**config.mk**
```make
export PLATFORM = ihp-sg13g2
export DESIGN_NAME = uart_rx_fsm
export DESIGN_NICKNAME = d
export VERILOG_FILES = /design/src/rtl/uart_rx_fsm.sv
export SDC_FILE = /design/constraint.sdc
export NUM_CORES = 1
export LEC_CHECK = 0
export BUFFER_PORTS_ARGS = -buffer_cell sg13g2_buf_1
export CAP_MARGIN = 10
export CORE_UTILIZATION = 35
export DETAILED_ROUTE_END_ITERATION = 10
export PLACE_DENSITY = 0.61
export SYNTH_ARGS = -nofsm -noshare
export SYNTH_HDL_FRONTEND = slang
export SYNTH_SLANG_ARGS = --single-unit
```
**constraint.sdc**
```tcl
create_clock -name CLK -period 1.8 [get_ports CLK]
set_input_delay 0.09 -clock CLK [delete_from_list [all_inputs] [get_ports CLK]]
set_output_delay 0.09 -clock CLK [all_outputs]
set_load 0.01 [all_outputs]
```
**src/rtl/uart_rx_fsm.sv**
```systemverilog
// UART receiver frame controller.
// Tracks one serial frame (start, WIDTH data bits, optional parity, stop) on the
// oversampling clock. Runs the edge and bit counters, enables the sampler and checkers
// for the bit currently on the line, and reports the frame outcome as a one-cycle pulse.
module uart_rx_fsm #(
    parameter int WIDTH   = 8,
    parameter int PRESC_W = 6
) (
    input  logic               CLK,
    input  logic               RST,
    input  logic               FSM_RX_IN,
    input  logic [PRESC_W-1:0] FSM_Prescale,
    input  logic               FSM_PAR_EN,
    input  logic               FSM_Sample_Valid,
    input  logic               FSM_Strt_Glitch,
    input  logic               FSM_Par_Err,
    input  logic               FSM_Stp_Err_In,
    output logic [PRESC_W-1:0] FSM_Edge_Cnt,
    output logic               FSM_Samp_EN,
    output logic               FSM_Strt_Chk_EN,
    output logic               FSM_Deser_EN,
    output logic               FSM_Par_Chk_EN,
    output logic               FSM_Stp_Chk_EN,
    output logic               FSM_Data_Valid,
    output logic               FSM_Par_Err_Out,
    output logic               FSM_Stp_Err
);

    // Bit counter must be able to hold WIDTH itself (count of bits already shifted).
    localparam int BIT_W = $clog2(WIDTH + 1);

    localparam logic [BIT_W-1:0]   BIT_ONE  = BIT_W'(1);
    localparam logic [BIT_W-1:0]   LAST_BIT = BIT_W'(WIDTH - 1);
    localparam logic [PRESC_W-1:0] EDGE_ONE = PRESC_W'(1);

    // Frame states.
    localparam logic [2:0] S_IDLE   = 3'd0;
    localparam logic [2:0] S_START  = 3'd1;
    localparam logic [2:0] S_DATA   = 3'd2;
    localparam logic [2:0] S_PARITY = 3'd3;
    localparam logic [2:0] S_STOP   = 3'd4;
    localparam logic [2:0] S_DONE   = 3'd5;

    logic [2:0]         r_state;
    logic [2:0]         w_state_next;
    logic [PRESC_W-1:0] r_edge_cnt;
    logic [PRESC_W-1:0] w_edge_cnt_next;
    logic [BIT_W-1:0]   r_bit_cnt;
    logic [BIT_W-1:0]   w_bit_cnt_next;

    // Frame configuration captured when a start edge is accepted, so that the
    // configuration inputs may change freely while a frame is in flight.
    logic [PRESC_W-1:0] r_prescale;
    logic               r_par_en;

    logic               r_data_valid;
    logic               r_par_err;
    logic               r_stp_err;

    logic               w_bit_end;
    logic               w_start_entry;
    logic               w_deser_stb;
    logic               w_last_bit;
    logic               w_rest_state;

    // Last oversampling edge of the current bit period, against the latched ratio.
    assign w_bit_end     = (r_edge_cnt == (r_prescale - EDGE_ONE));

    // IDLE and DONE are the only states that watch the line for a new start edge.
    assign w_rest_state  = (r_state == S_IDLE) || (r_state == S_DONE);
    assign w_start_entry = w_rest_state && !FSM_RX_IN;

    // A data bit is only consumed when the sampler has a voted value at bit end;
    // otherwise the same bit period is retried without advancing the bit counter.
    assign w_deser_stb   = (r_state == S_DATA) && w_bit_end && FSM_Sample_Valid;
    assign w_last_bit    = (r_bit_cnt == LAST_BIT);

    // Next-state decision for the frame sequencer.
    always_comb begin
        w_state_next = r_state;
        case (r_state)
            S_IDLE: begin
                if (!FSM_RX_IN) begin
                    w_state_next = S_START;
                end
            end
            S_START: begin
                if (w_bit_end) begin
                    w_state_next = FSM_Strt_Glitch ? S_IDLE : S_DATA;
                end
            end
            S_DATA: begin
                if (w_deser_stb && w_last_bit) begin
                    w_state_next = r_par_en ? S_PARITY : S_STOP;
                end
            end
            S_PARITY: begin
                if (w_bit_end) begin
                    w_state_next = FSM_Par_Err ? S_IDLE : S_STOP;
                end
            end
            S_STOP: begin
                if (w_bit_end) begin
                    w_state_next = FSM_Stp_Err_In ? S_IDLE : S_DONE;
                end
            end
            S_DONE: begin
                w_state_next = FSM_RX_IN ? S_IDLE : S_START;
            end
            default: begin
                w_state_next = S_IDLE;
            end
        endcase
    end

    // Edge counter: parked at 0 between frames, otherwise counts modulo the ratio.
    always_comb begin
        w_edge_cnt_next = r_edge_cnt + EDGE_ONE;
        if (w_rest_state || w_bit_end) begin
            w_edge_cnt_next = '0;
        end
    end

    // Bit counter: cleared when a frame starts, advanced once per accepted data bit.
    always_comb begin
        w_bit_cnt_next = r_bit_cnt;
        if (w_start_entry) begin
            w_bit_cnt_next = '0;
        end else if (w_deser_stb) begin
            w_bit_cnt_next = r_bit_cnt + BIT_ONE;
        end
    end

    // State and counter registers.
    always_ff @(posedge CLK or negedge RST) begin
        if (!RST) begin
            r_state    <= S_IDLE;
            r_edge_cnt <= '0;
            r_bit_cnt  <= '0;
        end else begin
            r_state    <= w_state_next;
            r_edge_cnt <= w_edge_cnt_next;
            r_bit_cnt  <= w_bit_cnt_next;
        end
    end

    // Capture frame configuration on every accepted start edge, including back-to-back.
    always_ff @(posedge CLK or negedge RST) begin
        if (!RST) begin
            r_prescale <= '0;
            r_par_en   <= 1'b0;
        end else if (w_start_entry) begin
            r_prescale <= FSM_Prescale;
            r_par_en   <= FSM_PAR_EN;
        end
    end

    // Outcome pulses, registered so they line up with DONE/IDLE entry.
    always_ff @(posedge CLK or negedge RST) begin
        if (!RST) begin
            r_data_valid <= 1'b0;
            r_par_err    <= 1'b0;
            r_stp_err    <= 1'b0;
        end else begin
            r_data_valid <= (r_state == S_STOP)   && w_bit_end && !FSM_Stp_Err_In;
            r_par_err    <= (r_state == S_PARITY) && w_bit_end && FSM_Par_Err;
            r_stp_err    <= (r_state == S_STOP)   && w_bit_end && FSM_Stp_Err_In;
        end
    end

    // Sampler and checker enables decoded directly from the current state.
    always_comb begin
        FSM_Samp_EN     = 1'b0;
        FSM_Strt_Chk_EN = 1'b0;
        FSM_Par_Chk_EN  = 1'b0;
        FSM_Stp_Chk_EN  = 1'b0;
        case (r_state)
            S_START: begin
                FSM_Samp_EN     = 1'b1;
                FSM_Strt_Chk_EN = 1'b1;
            end
            S_DATA: begin
                FSM_Samp_EN     = 1'b1;
            end
            S_PARITY: begin
                FSM_Samp_EN     = 1'b1;
                FSM_Par_Chk_EN  = 1'b1;
            end
            S_STOP: begin
                FSM_Samp_EN     = 1'b1;
                FSM_Stp_Chk_EN  = 1'b1;
            end
            default: begin
                FSM_Samp_EN     = 1'b0;
            end
        endcase
    end

    assign FSM_Edge_Cnt    = r_edge_cnt;
    assign FSM_Deser_EN    = w_deser_stb;
    assign FSM_Data_Valid  = r_data_valid;
    assign FSM_Par_Err_Out = r_par_err;
    assign FSM_Stp_Err     = r_stp_err;

endmodule

```
# Word-level counts from Yosys, hierarchy flattened
# Cells that the tools add are included.
[totals] output_inout_bits=14 inputBits=14 reg_bits=23 wordCells=58
[op_classes] mux=18 reduce_logical=17 addsub=3 eq_ne=12
[ops] cell="two-way mux 3 bit" n=8
[ops] cell="case mux 3 bit (6 select lines)" n=1
[ops] cell="logical AND 1 bit" n=9
[ops] cell="two-way mux 4 bit" n=2
[ops] cell="!= test 2 bit, second input constant" n=4
[ops] cell="adder 6 x 1 -> 6 bit, second input constant" n=1
[ops] cell="equality test 3 x 2 -> 1 bit, second input constant" n=2
[ops] cell="equality test 3 bit, second input constant" n=2
[ops] cell="equality test 6 bit" n=1
[ops] cell="two-way mux 6 bit" n=1
[ops] cell="subtractor 6 x 1 -> 6 bit, second input constant" n=1
[ops] cell="two-way mux 1 bit" n=5
[ops] cell="AND reduction 5 bit" n=1
[ops] cell="adder 4 x 1 -> 4 bit, second input constant" n=1
[ops] cell="equality test 4 x 3 -> 1 bit, second input constant" n=1
[ops] cell="OR reduction 4 bit" n=1
[ops] cell="equality test 3 x 1 -> 1 bit, second input constant" n=1
[ops] cell="logical NOT 3 bit" n=1
[ops] cell="logical NOT 1 bit" n=2
[ops] cell="logical OR 1 bit" n=2
[ops] cell="two-way mux 2 bit" n=1
[ops] cell="!= test 2 x 1 -> 1 bit, second input constant" n=1
[ops] cell="nonzero test 2 bit" n=1

# Longest topological paths before layout
# Gate-level depths: netlist (run 1).
[depth] ltp_word=7 ltp_mapped=7 mapped_depth_nobuf=6

# Worst setup path after synthesis (run 1)
# OpenSTA, ideal clock, no wires.
[synth_path] path_type="register to register" from="register r_prescale[1]" to="register r_state[1]" path_slack_ns=0.556 setup_ns=0.122 required_ns=1.678 path_stages_with_launch=8 n_path_buf=1 arrival_ns=1.122 cell_sequence="dfrbpq_1 nor4_2 xnor2_1 a221oi_1 nor3_2 buf_8 mux2_1 nor2_1"
[synth_between] elab_chain_len=7
[synth_lines] element="start, declared" line="53" rtl="logic [PRESC_W-1:0] r_prescale;"
[synth_lines] element="start signal, assigned" line="153" rtl="r_prescale <= FSM_Prescale;"
[synth_lines] element="subtractor 6 x 1 -> 6 bit *" line="67" rtl="assign w_bit_end = (r_edge_cnt == (r_prescale - EDGE_ONE));"
[synth_lines] element="equality test 6 bit *" line="67"
[synth_lines] element="logical AND 1 bit (2 in a row)" line="75" rtl="assign w_deser_stb = (r_state == S_DATA) && w_bit_end && FSM_Sample_Valid;"
[synth_lines] element="logical AND 1 bit" line="93" rtl="if (w_deser_stb && w_last_bit) begin"
[synth_lines] element="!= test 2 x 1 -> 1 bit (no source line)"
[synth_lines] element="AND reduction 5 bit (no source line) *"
[synth_lines] element="end signal, assigned" line="141" rtl="r_state <= w_state_next;"
[synth_lines] element="end, declared" line="44" rtl="logic [2:0] r_state;"
# Mark *: on every way between the ends. The rest lies on a longest branch, timed or not.
# A chain may end at the register's enable or synchronous reset.

# Worst setup path in the final report (run 1)
[layout_path] from="register r_prescale[1]" to="register r_state[0]"
# Same word-level chain as after synthesis.

==> results of run 1 <==
==> cells by family after synthesis <==
group	count (synthesis)
multiplexers	13
AO/OA/AOI/OAI	15
AND/OR/NAND/NOR	62
flip-flops	23
buffers and inverters	12
XOR/XNOR	12
==> final cells by class <==
type	instances	share of cell area [%]
clock buffers	5	2.72
clock inverters	1	0.204
inverters	6	1.22
multi-input cells	102	43.5
flip-flops and latches	23	42.2
repair buffers	37	10.1
==> synth_stat cells, types with 2 or more instances <==
cell type  number
dfrbpq_1       23
nor2_1         19
mux2_1         11
and2_1          8
nand2b_1        7
xnor2_1         7
inv_1           6
a21oi_1         5
nor2b_1         5
xor2_1          5
nand3_1         4
a21o_1          3
a221oi_1        3
and3_1          3
buf_1           3
nand2_1         3
nand4_1         3
nor4_1          3
o21ai_1         3
mux2_2          2
nor3_2          2
==> worst max-delay path by stage <==
stage,start,to,slack [ns],depth (start not counted)
final,r_prescale[1]$_DFFE_PN0P_,r_state[0]$_DFFE_PN0P_,0.29,7
after global routing,r_prescale[1]$_DFFE_PN0P_,r_state[1]$_DFFE_PN0P_,0.13,7
after CTS,r_prescale[1]$_DFFE_PN0P_,r_state[0]$_DFFE_PN0P_,0.28,7
after detailed placement,r_prescale[1]$_DFFE_PN0P_,r_state[0]$_DFFE_PN0P_,0.31,7
after global placement,r_prescale[1]$_DFFE_PN0P_,r_state[0]$_DFFE_PN0P_,0.39,7
after floorplan,r_prescale[1]$_DFFE_PN0P_,r_state[1]$_DFFE_PN0P_,0.56,7
==> report_power, final <==
part	internal, mW	switching (mW)
sequential	0.926	0.122
clock	0.104	0.106
combinational	0.322	0.321
total	1.35	0.549
==> registers in the layout, summed over array words and instances, names as in the netlist <==
register / flops
r_state: 3
r_prescale: 6
FSM_Data_Valid: 1
FSM_Stp_Err: 1
r_bit_cnt: 4
r_par_en: 1
FSM_Par_Err_Out: 1
FSM_Edge_Cnt: 6
==> routing by layer <==
metal	wire [um]	part of all wire [%]
Metal4	84	2.1
Metal3	1780	44
Metal5	0	0
Metal2	2210	54
==> impl_metrics.tcl, run 1 <==
set metrics [dict create \
    gp_congestion 0.493 \
    synth_comb_area_leader "simple AND/OR/NAND/NOR gates" \
    cts_resized 0 \
    syn_inst 137 \
    fin_crit_ns 1.51 \
    final_common_cell "buf_1" \
    metal3_usage_pct 7.30 \
    drv_slew 0 \
    multiInputGateArea_um2 1160 \
    reg2reg_depth 7 \
    place_area_um2 2590 \
    status "finished, final reports clean" \
    synth_compound_area_share_pct 6.91 \
    nFillCells 418 \
    holdWs_ns 0.0623 \
    synth_fp_nets 151 \
    num_vias 1019 \
    clkTransAtPathRegs_ns 0.05 \
    synthDistinctLibCells 30 \
    synth_top_area_share_pct 47.2 \
    yosys.area.top_type "dfrbpq_1" \
    rows 21 \
    core-area_um2 6520 \
    maxCapViolCount 0 \
    fin_area_um2 2670 \
    register_area_um2 1130 \
    ys_ff_latch 23 \
    grt_pass1_wl_um 6930 \
    post-cts-setup-buffers 0 \
    synth-seq-area-share_pct 47.2 \
    htree_levels 2 \
    synth_xor_area_share_pct 7.29 \
    grt_antenna_before_repair 0 \
    netlist_top_cells_area "dfrbpq_1 (47%), mux2_1 (8.4%), nor2_1 (5.8%)" \
    ctsHoldBuffers 0 \
    final_cell_mix "buf_1 (37), dfrbpq_1 (23), nor2_1 (19)" \
    tap_cells 0 \
    r2r_end "r_state[0]$_DFFE_PN0P_" \
    crit_family "simple AND/OR/NAND/NOR gates" \
    grt_max_degree 9 \
    wl_um 4070 \
    fp.dieH_um 118 \
    fanout_violations 0 \
    firstDrtPassIters 4 \
    fin_setup_tns_ns 0 \
    initial_core_util_pct 36.7 \
    place_inst 168 \
    synth-simple-area-share_pct 24.4 \
    end_kind "flop" \
    pin_count 28 \
    grt_pass1_vias 1115 \
    die_w_um 118 \
    p_leak_nw 248 \
    worst_pin_slew_ns 0.235 \
    clock_sinks 23 \
    ff2ff_setup_slack_ns 0.29 \
    critPathRequiredTime_ns 1.87 \
    io_buffers 27 \
    dp.final_hpwl_um 3270 \
    viasPerCell 5.86 \
    drt_iter0_drc 54 \
    p_per_area_nw_per_um2 713 \
    hold_viol 0 \
    fmax_mhz 663 \
    place_ws_ns 0.307 \
    cp_slowest_cell "dfrbpq_1" \
    grt_usage_pct 4.52 \
    cts_buffers 5 \
    diodes 0 \
    cp.arrival_ns 1.58 \
    holdPathStages 2 \
    timing.rr.start "r_prescale[1]$_DFFE_PN0P_" \
    path_cells "nor4_2, xnor2_1, a221oi_1, nor3_2, buf_1, mux2_2, nand2b_1" \
    synth_flop_cell "dfrbpq_1" \
    root_buffer "buf_4" \
    power_mw 1.90 \
    hp-start "FSM_Par_Err" \
    routedWlPerCell_um 23.4 \
    ir_drop_mv 2.20 \
    hp-class "in2reg" \
    synth_mux_area_share_pct 10.0 \
    finalSetupViolCount 0 \
    cts_max_path_buffers 2 \
    netlist_area_um2 2390 \
    yosys_warnings 1 \
    avgSynthCellArea_um2 17.4 \
    drive_above_1_share_pct 6.32 \
    cts_tree "built" \
    finalCoreUtilization_pct 40.9 \
    final_cells 174 \
    ant_nets 0 \
    finalWorstSetupSlack_ns 0.291 \
    use_metal2_pct 11.2 \
    worst_setup_path_start_kind "flop" \
    cp_slowest_stage_delay_ns 0.24 \
    drc 0 \
    floorplan.die_area_um2 13800 \
    clock_latency_ns 0.19 \
    synthToLayoutAreaGrowth_pct 11.6 \
    overflow 0 \
    gr-usage-metal4_pct 0.103 \
    clock_skew_ns 0.00357 \
    path_class "reg2reg" \
    busiest_layer "Metal2" \
    fin_nets 189 \
    post-route-period-util_pct 83.8 \
    cp.buffers_inverters 1 \
    rsz0062_at_grt "no" \
    slew_headroom_pct 90.6 \
    crit_fanout 8 \
    min_to "FSM_Par_Err_Out$_DFF_PN0_" \
]
(Power assumes the default switching activity.)
==> run 2: changes to the inputs <==
--- a/config.mk
+++ b/config.mk
@@ -5,11 +5,12 @@
 export SDC_FILE = /design/constraint.sdc
 export NUM_CORES = 1
 export LEC_CHECK = 0
+export ABC_AREA = 1
 export BUFFER_PORTS_ARGS = -buffer_cell sg13g2_buf_1
 export CAP_MARGIN = 10
 export CORE_UTILIZATION = 35
 export DETAILED_ROUTE_END_ITERATION = 10
-export PLACE_DENSITY = 0.61
+export PLACE_DENSITY = 0.63
 export SYNTH_ARGS = -nofsm -noshare
 export SYNTH_HDL_FRONTEND = slang
 export SYNTH_SLANG_ARGS = --single-unit
==> constraint.sdc (replaced) <==
create_clock -name CLK -period 1.35 [get_ports CLK]
set_input_delay 0.0675 -clock CLK [delete_from_list [all_inputs] [get_ports CLK]]
set_output_delay 0.0675 -clock CLK [all_outputs]
set_load 0.01 [all_outputs]
==> run 2 against run 1 <==
First-iteration DRC count decreased by 52%. Combinational power increased by 13%. Clock power increased by 31%. Critical endpoint is now r_bit_cnt[2]$_DFFE_PN0P_. Largest power group unchanged. Highest routed layer unchanged.
==> impl_metrics.tcl, run 2 <==
set metrics [dict create \
    die_w_um 116 \
    fanout_violations 0 \
    fmax_mhz 761 \
    ir_drop_mv 8.80 \
    grt_pass1_vias 998 \
    drv_slew 0 \
    clock_sinks 23 \
    pin_count 28 \
    critPathRequiredTime_ns 1.43 \
    final_common_cell "buf_1" \
    clock_skew_ns 0.00517 \
    avgSynthCellArea_um2 15.2 \
    metal2_length_um 2060 \
    rows 21 \
    register_area_um2 1130 \
    p_leak_nw 239 \
    synth_commonest_cells "nand2_1 (27), dfrbpq_1 (23), nor2_1 (20), nand3_1 (14), inv_1 (12)" \
    p_per_area_nw_per_um2 852 \
    fin_setup_tns_ns 0 \
    fin_nets 212 \
    overflow 0 \
    nFillCells 428 \
    drc 0 \
    fin_crit_ns 1.31 \
    grt_antenna_before_repair 0 \
    synth_flop_cell "dfrbpq_1" \
    synthToLayoutAreaGrowth_pct 16.5 \
    power_mw 2.27 \
    cts_max_path_buffers 2 \
    end_kind "flop" \
    finalCoreUtilization_pct 41.7 \
    gp_congestion 0.456 \
    path_class "reg2reg" \
    hp-class "in2reg" \
    grt_max_degree 9 \
    cts_buffers 5 \
    core-area_um2 6400 \
    status "finished, final reports clean" \
    diodes 0 \
    yosys.area.top_type "dfrbpq_1" \
    yosys_warnings 1 \
    routedWlPerCell_um 18.5 \
    num_vias 1049 \
    ctsHoldBuffers 0 \
    dp.final_hpwl_um 2970 \
    synth_fp_nets 165 \
    fp.dieH_um 116 \
    floorplan.die_area_um2 13400 \
    crit_fanout 4 \
    ant_nets 0 \
    netlist_area_um2 2290 \
    grt_usage_pct 3.99 \
    post-synth-top-count-cell "nand2_1" \
    firstDrtPassIters 4 \
    maxCapViolCount 0 \
    multiInputGateArea_um2 1080 \
    tap_cells 0 \
    initial_core_util_pct 35.8 \
    viasPerCell 5.32 \
    synth-seq-area-share_pct 49.1 \
    io_buffers 27 \
    cts_tree "built" \
    clock_latency_ns 0.19 \
    ys_ff_latch 23 \
    wl_um 3650 \
    cp.arrival_ns 1.39 \
    slew_headroom_pct 91.3 \
    final_cell_mix "buf_1 (38), nand2_1 (27), dfrbpq_1 (22)" \
    hold_viol 0 \
    synthDistinctLibCells 22 \
    worst_pin_slew_ns 0.217 \
    rsz0062_at_grt "yes" \
    finalSetupViolCount 0 \
    grt_pass1_wl_um 6010 \
    drive_above_1_share_pct 11.7 \
    post-route-period-util_pct 97.4 \
    worst_setup_path_start_kind "flop" \
    holdWs_ns 0.0462 \
    wl_metal3_um 1530 \
    netlist_top_cells_area "dfrbpq_1 (49%), nand2_1 (8.5%), nor2_1 (6.3%)" \
    htree_levels 2 \
    drt_iter0_drc 26 \
    syn_inst 151 \
    dr_wl_metal4_um 55 \
    clkTransAtPathRegs_ns 0.04 \
    synth_top_area_share_pct 49.1 \
    root_buffer "buf_4" \
]
## run 2: worst max-delay path: stages, from the launching register on
cell      delay (ns)
dfrbpq_1        0.19
nor2_2          0.12
nand3_1         0.14
nand2_1         0.08
xnor2_1         0.09
nor2_2          0.08
nand2_2         0.07
inv_2           0.04
nand3_1         0.11
buf_2           0.12
buf_1           0.08
nand3_1         0.05
nand2_1         0.05
## run 2: path summary, 6_finish.rpt
kind	startpoint	end	slack (ns)	cells past startpoint
max	r_prescale[0]$_DFFE_PN0P_	r_bit_cnt[2]$_DFFE_PN0P_	0.04	12
min	FSM_Stp_Err_In	FSM_Stp_Err$_DFF_PN0_	0.05	2
max reg2reg	r_prescale[0]$_DFFE_PN0P_	r_bit_cnt[2]$_DFFE_PN0P_	0.04	12
min reg2reg	r_bit_cnt[3]$_DFFE_PN0P_	r_bit_cnt[3]$_DFFE_PN0P_	0.32	2
max in group asynchronous	RST	r_prescale[0]$_DFFE_PN0P_	0.94	2
min in group asynchronous	RST	r_par_en$_DFFE_PN0P_	0.12	1
## run 2: report_power, final
part           total, mW  internal (mW)  switching (mW)
Sequential          1.27           1.17           0.102
Combinational      0.728          0.326           0.402
Clock              0.275          0.138           0.137
Total               2.27           1.63           0.641
## run 2: cell families after synthesis
kind of cell    Yosys count  synth area share [%]
mux                       4                  3.16
compound gates            5                  1.98
simple gates             93                  34.7
buf+inv                  15                  4.11
flops                    23                  49.1
xor+xnor                 11                  6.96
## run 2: final cells by class
class,instances,area share (%)
inverter,14,2.99
clock inverter,1,0.204
sequential,23,42.3
multi-input combinational,113,40.5
clock buffer,5,2.72
timing repair buffer,41,11.3
## run 2: routing by layer
metal | vias to the layer above | part of all wire, % | track usage, %
Metal1 | 595 | - | -
Metal2 | 444 | 56 | 10.5
Metal3 | 10 | 42 | 6.03
Metal4 | 0 | 1.5 | 0
Metal5 | - | 0 | 0
## run 2: metrics by stage
| stage | setup slack, ns | cells | area, um^2 |
|---|---|---|---|
| after floorplan | 0.139 | 151 | 2290 |
| after global placement | 0.0722 | 185 | 2530 |
| after detailed placement | 0.0109 | 185 | 2530 |
| after CTS | 0.0156 | 193 | 2630 |
| after global routing | -0.0716 | 197 | 2670 |
| final | 0.0353 | 197 | 2670 |
## run 2: what timing repair did
| action | in CTS | in global routing |
|---|---|---|
| pin swaps | 3 | 6 |
| setup endpoints to repair | 1 | 8 |
| resized for setup | 2 | 4 |
| setup buffers | 2 | 4 |
==> run 3: changes to the inputs <==
--- a/config.mk
+++ b/config.mk
@@ -10,7 +10,7 @@
 export CAP_MARGIN = 10
 export CORE_UTILIZATION = 35
 export DETAILED_ROUTE_END_ITERATION = 10
-export PLACE_DENSITY = 0.63
+export PLACE_DENSITY = 0.61
 export SYNTH_ARGS = -nofsm -noshare
 export SYNTH_HDL_FRONTEND = slang
 export SYNTH_SLANG_ARGS = --single-unit
==> constraint.sdc (replaced) <==
create_clock -name CLK -period 1.6 [get_ports CLK]
set_input_delay 0.08 -clock CLK [delete_from_list [all_inputs] [get_ports CLK]]
set_output_delay 0.08 -clock CLK [all_outputs]
set_load 0.01 [all_outputs]
==> run 3 against run 2 <==
Flip-flop and latch count unchanged. Worst hold slack improved by 0.0082 ns. Core utilization decreased by 0.71 points. Clock skew decreased by 0.00067 ns. Die area unchanged.
==> impl_metrics.tcl, run 3 (synthesis gave the netlist of run 2 again) <==
set metrics [dict create \
    status "finished, final reports clean" \
    p_leak_nw 243 \
    io_buffers 27 \
    finalCoreUtilization_pct 41.0 \
    drive_above_1_share_pct 9.38 \
    fin_setup_tns_ns 0 \
    wl_metal3_um 1570 \
    worst_setup_path_start_kind "flop" \
    dp.final_hpwl_um 2970 \
    dr_wl_metal4_um 27 \
    drc 0 \
    reg2reg_depth 12 \
    path_cells "nor2_2, nand3_1, nand2_1, xnor2_1, nor2_2, nand2_2, inv_2, nand3_1, buf_4, inv_2, buf_1" \
    p_per_area_nw_per_um2 726 \
    wl_um 3680 \
    maxCapViolCount 0 \
    nFillCells 418 \
    holdPathStages 2 \
    multiInputGateArea_um2 1070 \
    grt_pass1_vias 1088 \
    ff2ff_setup_slack_ns 0.25 \
    tap_cells 0 \
    timing.rr.start "r_prescale[1]$_DFFE_PN0P_" \
    initial_core_util_pct 35.8 \
    drt_iter0_drc 29 \
    clock_skew_ns 0.00450 \
    synthToLayoutAreaGrowth_pct 14.5 \
    cts_max_path_buffers 2 \
    routedWlPerCell_um 19.2 \
    final_cell_mix "buf_1 (35), nand2_1 (27), dfrbpq_1 (23)" \
    cts_buffers 5 \
    rsz0062_at_grt "no" \
    num_vias 1012 \
    viasPerCell 5.27 \
    hp-class "in2reg" \
    diodes 0 \
    min_to "FSM_Par_Err_Out$_DFF_PN0_" \
    grt_pass1_wl_um 6050 \
    core-area_um2 6400 \
    cp_slowest_stage_delay_ns 0.20 \
    cp.arrival_ns 1.35 \
    place_area_um2 2520 \
    gp_congestion 0.454 \
    grt_antenna_before_repair 0 \
    overflow 0 \
    cp_slowest_cell "dfrbpq_1" \
    crit_fanout 5 \
    hold_viol 0 \
    clock_latency_ns 0.19 \
    ctsHoldBuffers 0 \
    finalSetupViolCount 0 \
    path_class "reg2out" \
    hp-start "FSM_Par_Err" \
    ir_drop_mv 5.38 \
    metal2_length_um 2090 \
    end_kind "output pin" \
    post-route-period-util_pct 89.1 \
    grt_usage_pct 3.96 \
    slew_headroom_pct 91.3 \
    die_w_um 116 \
    drv_slew 0 \
    clock_sinks 23 \
    fp.dieH_um 116 \
    fin_nets 207 \
    final_common_cell "buf_1" \
    critPathRequiredTime_ns 1.52 \
    power_mw 1.91 \
    r2r_end "r_bit_cnt[0]$_DFFE_PN0P_" \
    clkTransAtPathRegs_ns 0.04 \
    htree_levels 2 \
    floorplan.die_area_um2 13400 \
    holdWs_ns 0.0544 \
    fin_area_um2 2630 \
    rows 21 \
    ant_nets 0 \
    fanout_violations 0 \
    register_area_um2 1130 \
    firstDrtPassIters 4 \
    grt_max_degree 9 \
    root_buffer "buf_4" \
    fmax_mhz 701 \
    worst_pin_slew_ns 0.218 \
    fin_crit_ns 1.43 \
    pin_count 28 \
    cts_tree "built" \
]
[run 3: cell types whose count changed in the layout (fill, tap and decap cells not counted)]
cell and change:
a21oi_1 +1, a21oi_2 -1, buf_1 -3, buf_2 -3
buf_4 +1, dfrbpq_1 +1, dfrbpq_2 -1, nor2_1 +1
nor2_2 -1
[run 3: per-layer routing]
layer | track usage [%] | vias to the layer above | part of all wire, %
Metal1 | - | 585 | -
Metal2 | 10.3 | 420 | 57
Metal3 | 6.06 | 7 | 43
Metal4 | 0 | 0 | 0.73
Metal5 | 0 | - | 0
[run 3: metrics by stage]
stage | setup slack [ns] | instances
floorplan | 0.389 | 151
global placement | 0.244 | 183
detailed placement | 0.221 | 183
CTS | 0.0517 | 189
global route | 0.0178 | 192
finish | 0.174 | 192
[run 3: what timing repair did]
item,4_1_cts,5_1_grt
resized for setup,0,0
setup buffers,0,3
setup endpoints to repair,0,1
[run 3: cell type report]
class | instances | share of cell area, %
sequential | 23 | 42.9
multi-input combinational | 113 | 40.8
timing repair buffer | 36 | 10.2
inverter | 14 | 3.04
clock buffer | 5 | 2.76
clock inverter | 1 | 0.207
[run 3: how the worst max path moves through the flow]
stage                                     to  cells past startpoint  slack (ns)                      start
finish                          FSM_Deser_EN                     11        0.17  r_prescale[1]$_DFFE_PN0P_
global route                    FSM_Deser_EN                     11        0.02  r_prescale[1]$_DFFE_PN0P_
CTS                             FSM_Deser_EN                     10        0.05  r_prescale[1]$_DFFE_PN0P_
detailed placement  r_bit_cnt[0]$_DFFE_PN0P_                     10        0.22  r_prescale[1]$_DFFE_PN0P_
global placement    r_bit_cnt[1]$_DFFE_PN0P_                     11        0.24  r_prescale[1]$_DFFE_PN0P_
floorplan           r_bit_cnt[1]$_DFFE_PN0P_                     11        0.39  FSM_Edge_Cnt[5]$_DFF_PN0_
[run 3: worst max-delay path, delay by kind of cell (launching register included)]
kind	cells	cell delay, ns
simple gates	6	0.59
buf+inv	4	0.28
flops	1	0.20
xor+xnor	1	0.08
[run 3: power breakdown]
part / switching [mW] / internal (mW)
clock network: 0.117 / 0.117
registers: 0.0835 / 0.984
logic: 0.340 / 0.266
total: 0.540 / 1.37
